## src/rtl/fifo_uart_tx_pkg.sv

```systemverilog
// fifo_uart_tx_pkg: FSM encoding, line level and default widths shared by the
// FIFO drain / UART transmit slice.
`default_nettype none

package fifo_uart_tx_pkg;

  localparam int DEF_DATA_W = 8;
  localparam int DEF_PTR_W  = 4;

  localparam logic LINE_IDLE = 1'b1;

  localparam logic [2:0] S_IDLE  = 3'd0;
  localparam logic [2:0] S_POP   = 3'd1;
  localparam logic [2:0] S_WAIT  = 3'd2;
  localparam logic [2:0] S_START = 3'd3;
  localparam logic [2:0] S_DATA  = 3'd4;
  localparam logic [2:0] S_PAR   = 3'd5;
  localparam logic [2:0] S_STOP  = 3'd6;

  // True while a bit is being driven onto the line (baud counter runs).
  function automatic logic in_frame(input logic [2:0] s);
    return (s == S_START) || (s == S_DATA) || (s == S_PAR) || (s == S_STOP);
  endfunction

endpackage

`default_nettype wire

```

## src/rtl/fifo_uart_tx_baud.sv

```systemverilog
// uart_baud_tick: bit-period counter; ticks on its last count, held cleared
// outside a frame so every frame starts on a full bit period.
`default_nettype none

module uart_baud_tick
  import fifo_uart_tx_pkg::*;
#(
  parameter int CLKS_PER_BIT = 16
) (
  input  logic clk_i,
  input  logic rst_ni,
  input  logic clr_i,
  output logic tick_o
);

  localparam int CW = $clog2(CLKS_PER_BIT);
  localparam logic [CW-1:0] LAST = CW'(CLKS_PER_BIT - 1);

  logic [CW-1:0] cnt_q, cnt_d;

  assign tick_o = !clr_i && (cnt_q == LAST);

  always_comb begin
    cnt_d = cnt_q + CW'(1);
    if (clr_i || tick_o) cnt_d = '0;
  end

  always_ff @(posedge clk_i or negedge rst_ni) begin
    if (!rst_ni) cnt_q <= '0;
    else         cnt_q <= cnt_d;
  end

endmodule

`default_nettype wire

```

## src/rtl/fifo_uart_tx.sv

```systemverilog
// fifo_uart_tx: pops one byte at a time from a synchronous FIFO and shifts it
// out as a UART frame (start, data LSB-first, optional even parity, stop).
`default_nettype none

module fifo_uart_tx
  import fifo_uart_tx_pkg::*;
#(
  parameter int DATA_W       = DEF_DATA_W,
  parameter int PTR_W        = DEF_PTR_W,
  parameter int CLKS_PER_BIT = 16,
  parameter int PARITY_EN    = 0,
  parameter int RD_LAT       = 1
) (
  input  logic              clk_i,
  input  logic              rst_ni,
  input  logic              en_i,
  input  logic [PTR_W-1:0]  wrptr_i,
  input  logic [PTR_W-1:0]  rdptr_i,
  input  logic [DATA_W-1:0] dout_i,
  output logic              rd_o,
  output logic              txd_o,
  output logic              busy_o,
  output logic              done_o
);

  localparam int BW = $clog2(DATA_W + 1);
  localparam int LW = $clog2(RD_LAT + 1);

  logic [2:0]        state_q, state_d;
  logic [LW-1:0]     lat_q, lat_d;
  logic [BW-1:0]     bit_q, bit_d;
  logic [DATA_W-1:0] shift_q, shift_d;
  logic              par_q, par_d;
  logic              tick;
  logic              avail;
  logic              pop;

  // Full compare including the wrap bit: equal pointers mean empty.
  assign avail  = (wrptr_i != rdptr_i);
  assign pop    = rst_ni && en_i && avail && (state_q == S_IDLE);
  assign rd_o   = pop;
  assign busy_o = (state_q != S_IDLE);
  assign done_o = (state_q == S_STOP) && tick;

  uart_baud_tick #(
    .CLKS_PER_BIT(CLKS_PER_BIT)
  ) u_baud (
    .clk_i (clk_i),
    .rst_ni(rst_ni),
    .clr_i (!in_frame(state_q)),
    .tick_o(tick)
  );

  always_comb begin
    state_d = state_q;
    lat_d   = lat_q;
    bit_d   = bit_q;
    shift_d = shift_q;
    par_d   = par_q;
    case (state_q)
      S_IDLE:  if (pop) state_d = S_POP;
      S_POP: begin
        lat_d   = LW'(RD_LAT - 1);
        state_d = S_WAIT;
      end
      S_WAIT: begin
        if (lat_q == '0) begin
          shift_d = dout_i;
          par_d   = ^dout_i;
          state_d = S_START;
        end else begin
          lat_d = lat_q - LW'(1);
        end
      end
      S_START: begin
        if (tick) begin
          bit_d   = '0;
          state_d = S_DATA;
        end
      end
      S_DATA: begin
        if (tick) begin
          shift_d = shift_q >> 1;
          if (bit_q == BW'(DATA_W - 1)) state_d = (PARITY_EN != 0) ? S_PAR : S_STOP;
          else                          bit_d   = bit_q + BW'(1);
        end
      end
      S_PAR:   if (tick) state_d = S_STOP;
      S_STOP:  if (tick) state_d = S_IDLE;
      default: state_d = S_IDLE;
    endcase
  end

  // Decoded straight from state so an asynchronous reset idles the line at once.
  always_comb begin
    case (state_q)
      S_START: txd_o = ~LINE_IDLE;
      S_DATA:  txd_o = shift_q[0];
      S_PAR:   txd_o = par_q;
      default: txd_o = LINE_IDLE;
    endcase
  end

  always_ff @(posedge clk_i or negedge rst_ni) begin
    if (!rst_ni) begin
      state_q <= S_IDLE;
      lat_q   <= '0;
      bit_q   <= '0;
      shift_q <= '0;
      par_q   <= 1'b0;
    end else begin
      state_q <= state_d;
      lat_q   <= lat_d;
      bit_q   <= bit_d;
      shift_q <= shift_d;
      par_q   <= par_d;
    end
  end

endmodule

`default_nettype wire

```

## config.mk

```make
export PLATFORM = asap7
export DESIGN_NAME = fifo_uart_tx
export DESIGN_NICKNAME = d
export VERILOG_FILES = /design/src/rtl/fifo_uart_tx_pkg.sv /design/src/rtl/fifo_uart_tx_baud.sv /design/src/rtl/fifo_uart_tx.sv
export SDC_FILE = /design/constraint.sdc
export NUM_CORES = 1
export LEC_CHECK = 0
export BUFFER_PORTS_ARGS = -buffer_cell BUFx2_ASAP7_75t_R
export CORE_ASPECT_RATIO = 0.75
export CORE_MARGIN = 2
export CORE_UTILIZATION = 50
export CORNER = BC
export DETAILED_ROUTE_END_ITERATION = 8
export PLACE_DENSITY = 0.76
export SLEW_MARGIN = 25
export SYNTH_ARGS = -nofsm -noshare
export SYNTH_HDL_FRONTEND = slang
export SYNTH_HIERARCHICAL = 1
export SYNTH_MINIMUM_KEEP_SIZE = 0
export SYNTH_SLANG_ARGS = --single-unit
export TNS_END_PERCENT = 50
```

## constraint.sdc

```tcl
# times in ps, capacitances in fF
create_clock -name clk_i -period 460 [get_ports clk_i]
set_input_delay 69 -clock clk_i [delete_from_list [all_inputs] [get_ports clk_i]]
set_output_delay 69 -clock clk_i [all_outputs]
set_load 0.5 [all_outputs]
```

==> flow_metrics.tcl, run 1 <==
set metrics [dict create \
    drive_gt1_frac 0.3859 \
    mostFrequentLayoutCell "BUFx2" \
    postCtsSetupRepairBufs 0 \
    hold_viol 0 \
    endpoint "done_o" \
    synth_area_um2 20.03 \
    grt_max_degree 22 \
    dp_hpwl_um 306.5 \
    powerDensity_mw_per_mm2 14010 \
    clk_pin_slew_worst_paths_ps 25 \
    cts.sinks 20 \
    die_h_um 9.481 \
    max_freq_ghz 2.922 \
    post_dp_cell_area_um2 22.83 \
    yosys-top-cells-area "DFFASRHQNx1 (38%), OR3x1 (7.4%), OA21x2 (7.1%)" \
    ys_types 28 \
    avgSynthCellArea_um2 0.1363 \
    ant_nets 0 \
    diodes 0 \
    port_buffers 22 \
    final_cell_mix "BUFx2 (25), DFFASRHQNx1 (20), TIEHIx1 (20)" \
    reg2reg_slack_ps 159 \
    route.detailed.wl_per_inst_um 1.721 \
    ios 23 \
    route.m3.wl_um 179 \
    ys_seq_area_frac 0.3785 \
    cap_violations 0 \
    fp.dieW_um 11.31 \
    wl_m4_um 33 \
    vias 1460 \
    dieArea_um2 107.2 \
    synthFlopType "DFFASRHQNx1" \
    startpoint "state_q[2]" \
    path_max_fanout 20 \
    synthToLayoutAreaGrowth_pct 15.94 \
    crit_required_ps 391 \
    tightest_slew_ps 99.73 \
    start_kind "flip-flop" \
    r2r-start "state_q[2]" \
    timing_worst_setup_path_type "reg2out" \
    grt_pass1_vias 1307 \
    hold_class "reg2reg" \
    cts_hold_buf 0 \
    dr.pass1.iters 4 \
    min_period_ps 342.2 \
    synthArstFlopShare 1.000 \
    layout.nets 204 \
    cts_root_buf "BUFx2" \
    grt_pass1_wl_um 627 \
    clk_latency_ps 35 \
    routabilityCongestion 0.5439 \
    fill_cells 194 \
    period_share 0.7439 \
    vdd_drop_max_uv 3021 \
    core_area_um2 37.12 \
    tritoncts "done" \
    rows 19 \
    tns_ps 0 \
    clockBufferDepth 2 \
    cts_buffers 3 \
    crit_path_end_kind "output pin" \
    start_util 0.5397 \
    clock_skew_ps 2.725 \
    drcViolationCount 0 \
    rsz0062_at_grt "no" \
    yosysWarnings 33 \
    drt-initial-drc-count 26 \
    vias_per_cell 6.577 \
    r2r_cells 7 \
    status "complete, no violations" \
    drv_slew 0 \
    cp_data_arrival_time_ps 273 \
    maxSlewHeadroom 0.6884 \
    wl_m2_um 139 \
    synth_top_area_frac 0.3785 \
    h-tree-depth 1 \
    synthesis.instances 147 \
    p_leak_nw 12.67 \
    setup_violations 0 \
    yosysTopAreaCell "DFFASRHQNx1" \
    cts_resized 0 \
    fin_area_um2 23.23 \
    grt.total_usage 0.04507 \
    grt-ovfl-total 0 \
    timing.rr.end "shift_q[7]" \
    wirelength_um 382 \
    ys_seq_elements 20 \
]
stage by stage:
stage          power [mW]  setup WS [ps]  hold WS (ps)  cells    util
6_report           0.3255          117.8         39.17    222  0.6257
2_1_floorplan      0.2735          220.6         35.71    165       -
3_3_place_gp       0.2852          166.5         37.26    218  0.6151
5_1_grt            0.3363          106.3         38.38    222  0.6257
4_1_cts            0.3258          119.1         39.38    222  0.6257
3_5_place_dp       0.2877          161.3         39.31    218  0.6151
routing by layer:
metal | vias to the layer above | track usage | share of wire
M2 | 786 | 0.1021 | 0.36
M1 | 553 | - | -
M7 | - | 0 | 0
M6 | 0 | 0 | 0
M3 | 98 | 0.08119 | 0.47
M4 | 23 | 0.01629 | 0.086
M5 | 0 | 0.02232 | 0.079
layout make-up:
class / count / area [um^2] / share of cell area
inverter: 18 / 0.8165 / 0.03515
multi-input combinational: 100 / 10.85 / 0.4670
tie: 20 / 0.8748 / 0.03766
timing repair buffer: 22 / 1.604 / 0.06905
sequential: 20 / 7.582 / 0.3264
tap: 38 / 1.108 / 0.04771
clock buffer: 4 / 0.3937 / 0.01695
registers in the layout (all words and copies together), names as in the netlist:
register	count
u_baud/cnt_q	4
state_q	3
par_q	1
bit_q	4
shift_q	8
where the power goes:
part | switching, mW | internal (mW) | leakage, nW
Clock | 0.0202 | 0.0186 | 0.283
Combinational | 0.0723 | 0.0933 | 10.1
Sequential | 0.0249 | 0.0961 | 2.30
cell families (layout without fill, tap and decap cells):
logic type	Yosys count	in the layout	share of synthesized area
other	2	20	0.004367
AND/OR/NAND/NOR	51	51	0.2373
buffers and inverters	25	44	0.07569
flip-flops	20	20	0.3785
AO/OA/AOI/OAI	35	35	0.1921
XOR/XNOR	14	14	0.1121
worst max-delay path, cell delays in order, from the launching register on:
cell and delay (ps):
DFFASRHQNx1 83, INVx1 46, XNOR2x2 34, OR3x1 22, INVx2 13, AND4x1 23, BUFx2 13
synthesized netlist by cell type (all sizes together), types with 2 or more instances:
cell and number:
XOR2 6, TIEHI 2, NOR2 6, AO32 2, NAND2 3, OAI21 5
AO21 5, OA21 14, OR5 2, OR3 17, XNOR2 8, OR4 2
OA211 2, AOI21 4, AND4 2, AND3 8, INV 18, BUF 7
DFFASRHQN 20, AND2 11
worst min-delay path by stage:
| stage | slack [ps] | end | cells after the start | startpoint |
|---|---|---|---|---|
| global placement | 37 | bit_q[3] | 1 | bit_q[3] |
| finish | 39 | bit_q[3] | 1 | bit_q[3] |
| detailed placement | 39 | bit_q[3] | 1 | bit_q[3] |
| global route | 38 | shift_q[5] | 1 | rst_ni |
| CTS | 39 | shift_q[5] | 1 | rst_ni |
| floorplan | 36 | bit_q[3] | 1 | bit_q[3] |
Note: power is estimated with default switching activity, not from simulation.
==> run 2: changes to the inputs <==
--- a/config.mk
+++ b/config.mk
@@ -11,7 +11,7 @@
 export CORE_UTILIZATION = 50
 export CORNER = BC
 export DETAILED_ROUTE_END_ITERATION = 8
-export PLACE_DENSITY = 0.76
+export PLACE_DENSITY = 0.78
 export SLEW_MARGIN = 25
 export SYNTH_ARGS = -nofsm -noshare
 export SYNTH_HDL_FRONTEND = slang
==> constraint.sdc (replaced) <==
# times in ps, capacitances in fF
create_clock -name clk_i -period 280 [get_ports clk_i]
set_input_delay 42 -clock clk_i [delete_from_list [all_inputs] [get_ports clk_i]]
set_output_delay 42 -clock clk_i [all_outputs]
set_load 0.5 [all_outputs]
==> run 2 against run 1 <==
Compared with the run above: routed wire length up 0.79%; setup slack worse by 89 ps; register-to-register slack worse by 120 ps; first-iteration DRC count shrank 38%.
==> flow_metrics.tcl, run 2 (synthesis results as in run 1) <==
set metrics [dict create \
    status "complete, no violations" \
    cts.sinks 20 \
    cap_violations 0 \
    clock_skew_ps 3.727 \
    dieArea_um2 107.2 \
    stdcell_count 224 \
    cts_resized 0 \
    cp_slowest_cell "DFFASRHQNx1" \
    mostFrequentLayoutCell "BUFx2" \
    setup_violations 0 \
    dp_slack_ps 45.53 \
    top_layer_used "M5" \
    diodes 0 \
    grt-ovfl-total 0 \
    max_freq_ghz 3.975 \
    route.m3.wl_um 180 \
    p_leak_nw 12.84 \
    rows 19 \
    rsz0062_at_grt "no" \
    grt_max_degree 22 \
    path_max_fanout 9 \
    synthToLayoutAreaGrowth_pct 16.37 \
    ios 23 \
    largest-register "shift_q" \
    min_period_ps 251.5 \
    start_util 0.5397 \
    vdd_drop_max_uv 4818 \
    dp_hpwl_um 301.7 \
    maxSlewHeadroom 0.7890 \
    vias_per_cell 6.638 \
    dp.cells 221 \
    hold_class "in2async" \
    postCtsSetupRepairBufs 0 \
    cp_data_arrival_time_ps 210 \
    reg_top3 "shift_q (8), bit_q (4), u_baud/cnt_q (4)" \
    route.detailed.wl_per_inst_um 1.719 \
    drv_slew 0 \
    routabilityCongestion 0.5407 \
    wirelength_um 385 \
    powerDensity_mw_per_mm2 22540 \
    tns_ps 0 \
    clk_pin_slew_worst_paths_ps 23 \
    period_share 0.8984 \
    ant_nets 0 \
    cts_hold_buf 0 \
    grt_pass1_vias 1333 \
    slowest_delay_ps 45 \
    path_cells "INVx1 -> XNOR2x2 -> OR3x1 -> INVx2 -> AND4x1 -> BUFx2" \
    critPathBufInv 3 \
    cts_buffers 3 \
    tritoncts "done" \
    wl_m4_um 37 \
    final_cell_mix "BUFx2 (25), DFFASRHQNx1 (20), TIEHIx1 (20)" \
    grt_pass1_wl_um 621 \
    die_h_um 9.481 \
    crit_required_ps 238 \
    largest_reg_flops 8 \
    drt-initial-drc-count 16 \
    grt.total_usage 0.04448 \
    core_area_um2 37.12 \
    cts_root_buf "BUFx2" \
    fp.dieW_um 11.31 \
    drive_gt1_frac 0.3925 \
    crit_family "buffers and inverters" \
    h-tree-depth 1 \
    tightest_slew_ps 67.52 \
    fin_ws_ps 28.45 \
    vias 1487 \
    crit_path_end_kind "output pin" \
    power_mw 0.5254 \
    clockBufferDepth 2 \
    clk_latency_ps 35 \
    port_buffers 22 \
    hold_viol 0 \
    start_kind "flip-flop" \
    wl_m2_um 143 \
    drcViolationCount 0 \
    utilization 0.6280 \
    timing_worst_setup_path_type "reg2out" \
    dr.pass1.iters 3 \
    layout.nets 207 \
]
run 2: cell count changes in the layout (fill, tap and decap cells not counted), sizes merged:
cell  before  now
BUF       26   28
run 2: through the flow:
stage                     hold WS (ps)  cell area (um^2)
after floorplan                  25.10             20.82
after global placement           36.97             23.09
after detailed placement         38.10             23.09
after CTS                        14.29             23.31
after global routing             11.87             23.31
final                            13.23             23.31
run 2: report_power, final:
group          leakage [nW]  internal, mW  switching (mW)
Combinational          10.4         0.159           0.137
Clock                 0.130        0.0147          0.0318
Sequential             2.30         0.158          0.0245
run 2: worst register-to-register path, stage by stage (launching register included):
cell         delay, ps
DFFASRHQNx1         45
INVx1               25
XNOR2x2             32
OR3x1               22
INVx2               14
AND3x1              44
NOR2x2              25
AO32x1              29
run 2: area by class of cell:
cell class	count	area, um^2
Clock buffer	3	0.2187
Fill cell	211	13.81
Inverter	18	0.8165
Multi-Input combinational cell	100	10.85
Sequential cell	20	7.582
Tap cell	38	1.108
Tie cell	20	0.8748
Timing Repair Buffer	25	1.866
run 2: worst paths after layout:
check | from | endpoint | slack, ps | cells past startpoint
min | rst_ni | shift_q[5] | 13 | 1
min in group clk_i | dout_i[7] | shift_q[7] | 23 | 2
min reg2reg | bit_q[3] | bit_q[3] | 38 | 1
max reg2reg | state_q[2] | shift_q[7] | 41 | 7
max in group asynchronous | rst_ni | shift_q[4] | 252 | 1
max | state_q[2] | done_o | 28 | 6
run 2: routing by layer:
layer  up-vias  track usage
M1         558            -
M2         799       0.1018
M3          99      0.08090
M4          31      0.01894
M5           0      0.01684
M6           0            0
M7           -            0
==> run 3: changes to the inputs <==
--- a/config.mk
+++ b/config.mk
@@ -12,10 +12,9 @@
 export CORNER = BC
 export DETAILED_ROUTE_END_ITERATION = 8
 export PLACE_DENSITY = 0.78
+export RECOVER_POWER = 50
 export SLEW_MARGIN = 25
 export SYNTH_ARGS = -nofsm -noshare
 export SYNTH_HDL_FRONTEND = slang
-export SYNTH_HIERARCHICAL = 1
-export SYNTH_MINIMUM_KEEP_SIZE = 0
 export SYNTH_SLANG_ARGS = --single-unit
 export TNS_END_PERCENT = 50
==> run 3 against run 2 <==
Compared with the run above: critical path depth down 2; clock skew shrank 0.71 ps; power shrank 16%; combinational power shrank 36%; hold slack got worse by 0.82 ps; sequential share of layout area rose by 0.061 points; fmax shrank 0.36%; cell count shrank 4.5%; clock power increased by 37%; sequential power about the same; area after synthesis is 0.51% higher; largest cell class unchanged; largest power group unchanged; highest routed layer unchanged.
==> flow_metrics.tcl, run 3 <==
set metrics [dict create \
    status "complete, no violations" \
    ys_seq_elements 20 \
    route.m3.wl_um 194 \
    yosys-top-cells-area "DFFASRHQNx1 (38%), OA21x2 (8.6%), XNOR2x2 (5.6%)" \
    hold_class "in2async" \
    synth_most_common_cell "DFFASRHQNx1" \
    powerDensity_mw_per_mm2 18860 \
    synthArstFlopShare 1.000 \
    synth_compound_area_frac 0.2469 \
    synth_area_um2 20.14 \
    cts.sinks 20 \
    dp_hpwl_um 301.2 \
    vias 1449 \
    power_mw 0.4389 \
    yosysWarnings 1 \
    utilization 0.6269 \
    yosys.area_share.simple 0.1781 \
    cts_root_buf "BUFx2" \
    p_leak_nw 12.05 \
    start_kind "flip-flop" \
    hold_viol 0 \
    core_area_um2 37.12 \
    cts_resized 0 \
    fill_cells 195 \
    drcViolationCount 0 \
    clk_latency_ps 35 \
    tritoncts "done" \
    period_share 0.9017 \
    postCtsSetupRepairBufs 0 \
    synth_common_cells "DFFASRHQNx1 (20), OA21x2 (17), INVx1 (15), AO221x1 (7), XNOR2x2 (7)" \
    synthToLayoutAreaGrowth_pct 15.57 \
    drt-initial-drc-count 34 \
    grt_max_degree 24 \
    max_freq_ghz 3.961 \
    largest-register "shift_q" \
    setup_violations 0 \
    vdd_drop_max_uv 4399 \
    die_h_um 9.495 \
    ios 23 \
    layout.nets 196 \
    yosysTopAreaCell "DFFASRHQNx1" \
    clock_skew_ps 3.015 \
    ys_types 32 \
    tns_ps 0 \
    cts_hold_buf 0 \
    timing_worst_setup_path_type "reg2out" \
    hold_ws_ps 12.41 \
    clockBufferDepth 2 \
    path_max_fanout 10 \
    mostFrequentLayoutCell "BUFx2" \
    diodes 0 \
    cp_data_arrival_time_ps 210 \
    grt_pass1_vias 1279 \
    clk_pin_slew_worst_paths_ps 24 \
    start_util 0.5424 \
    crit_required_ps 238 \
    ys_seq_area_frac 0.3765 \
    cap_violations 0 \
    min_period_ps 252.5 \
    grt.total_usage 0.04443 \
    wl_m2_um 120 \
    synthFlopType "DFFASRHQNx1" \
    vias_per_cell 6.771 \
    h-tree-depth 1 \
    tightest_slew_ps 72.96 \
    avgSynthCellArea_um2 0.1470 \
    final_cell_mix "BUFx2 (25), DFFASRHQNx1 (20), TIEHIx1 (20)" \
    synth_xor_area_frac 0.1035 \
    synth_comb_area_leader "compound AO/OA/AOI/OAI gates" \
    drive_gt1_frac 0.4318 \
    drv_slew 0 \
    reg_top3 "shift_q (8), bit_q (4), u_baud.cnt_q (4)" \
    port_buffers 22 \
    dieArea_um2 107.6 \
    rows 19 \
    synth_top_area_frac 0.3765 \
    wirelength_um 375 \
    largest_reg_flops 8 \
    route.detailed.wl_per_inst_um 1.752 \
    dr.pass1.iters 4 \
    maxSlewHeadroom 0.7720 \
    grt-ovfl-total 0 \
    fp.dieW_um 11.33 \
    crit_path_end_kind "output pin" \
    yosys.area_share.adder 0.006517 \
    grt_pass1_wl_um 621 \
    ant_nets 0 \
    cts_buffers 3 \
    synthesis.instances 137 \
    routabilityCongestion 0.5334 \
    wl_m4_um 33 \
    rsz0062_at_grt "no" \
]
## run 3: area by class of cell
| type | instances | area (um^2) | area share |
|---|---|---|---|
| clock buffers | 4 | 0.3937 | 0.01692 |
| inverters | 16 | 0.7582 | 0.03258 |
| multi-input cells | 92 | 10.77 | 0.4630 |
| flip-flops and latches | 20 | 7.582 | 0.3258 |
| well taps | 38 | 1.108 | 0.04762 |
| tie cells | 20 | 0.8748 | 0.03759 |
| repair buffers | 24 | 1.779 | 0.07644 |
## run 3: report_power, final
part / total [mW] / switching (mW) / internal (mW)
Clock: 0.0638 / 0.0332 / 0.0306
Combinational: 0.191 / 0.0827 / 0.109
Sequential: 0.184 / 0.0311 / 0.153
## run 3: layer usage
metal	vias up	part of all wire	GRT usage
M1	536	-	-
M2	780	0.32	0.09194
M3	105	0.52	0.09014
M4	28	0.088	0.01591
M5	0	0.069	0.01801
M6	0	0	0
M7	-	0	0
## run 3: cell families after synthesis
kind of cell	after synthesis
AO/OA/AOI/OAI	41
XOR/XNOR	13
adder cells (fa/ha/maj)	1
buffers and inverters	24
flip-flops	20
other	1
AND/OR/NAND/NOR	37
## run 3: final timing paths
path                                  from          to  slack (ps)  cells after the start
max                        u_baud.cnt_q[0]      done_o          28                      4
min                                 rst_ni    bit_q[1]          12                      1
max reg2reg                     state_q[0]  shift_q[6]          58                      4
min reg2reg                       bit_q[3]    bit_q[3]          39                      1
max in group asynchronous           rst_ni  shift_q[6]         253                      1
min in group clk_i               dout_i[7]  shift_q[7]          19                      3
## run 3: per-stage QoR
step                worst slack (ps)  cells  area (um^2)
finish                         27.53    214        23.27
detailed placement             63.28    210        22.88
CTS                            28.58    214        23.27
global route                   22.23    214        23.27
floorplan                      96.48    156        20.97
global placement               69.02    210        22.88
## run 3: critical path, stage by stage, from the launching register on
cell and delay [ps]:
DFFASRHQNx1 57, OR4x1 54, OR3x4 41, NOR2x1 8
BUFx2 14
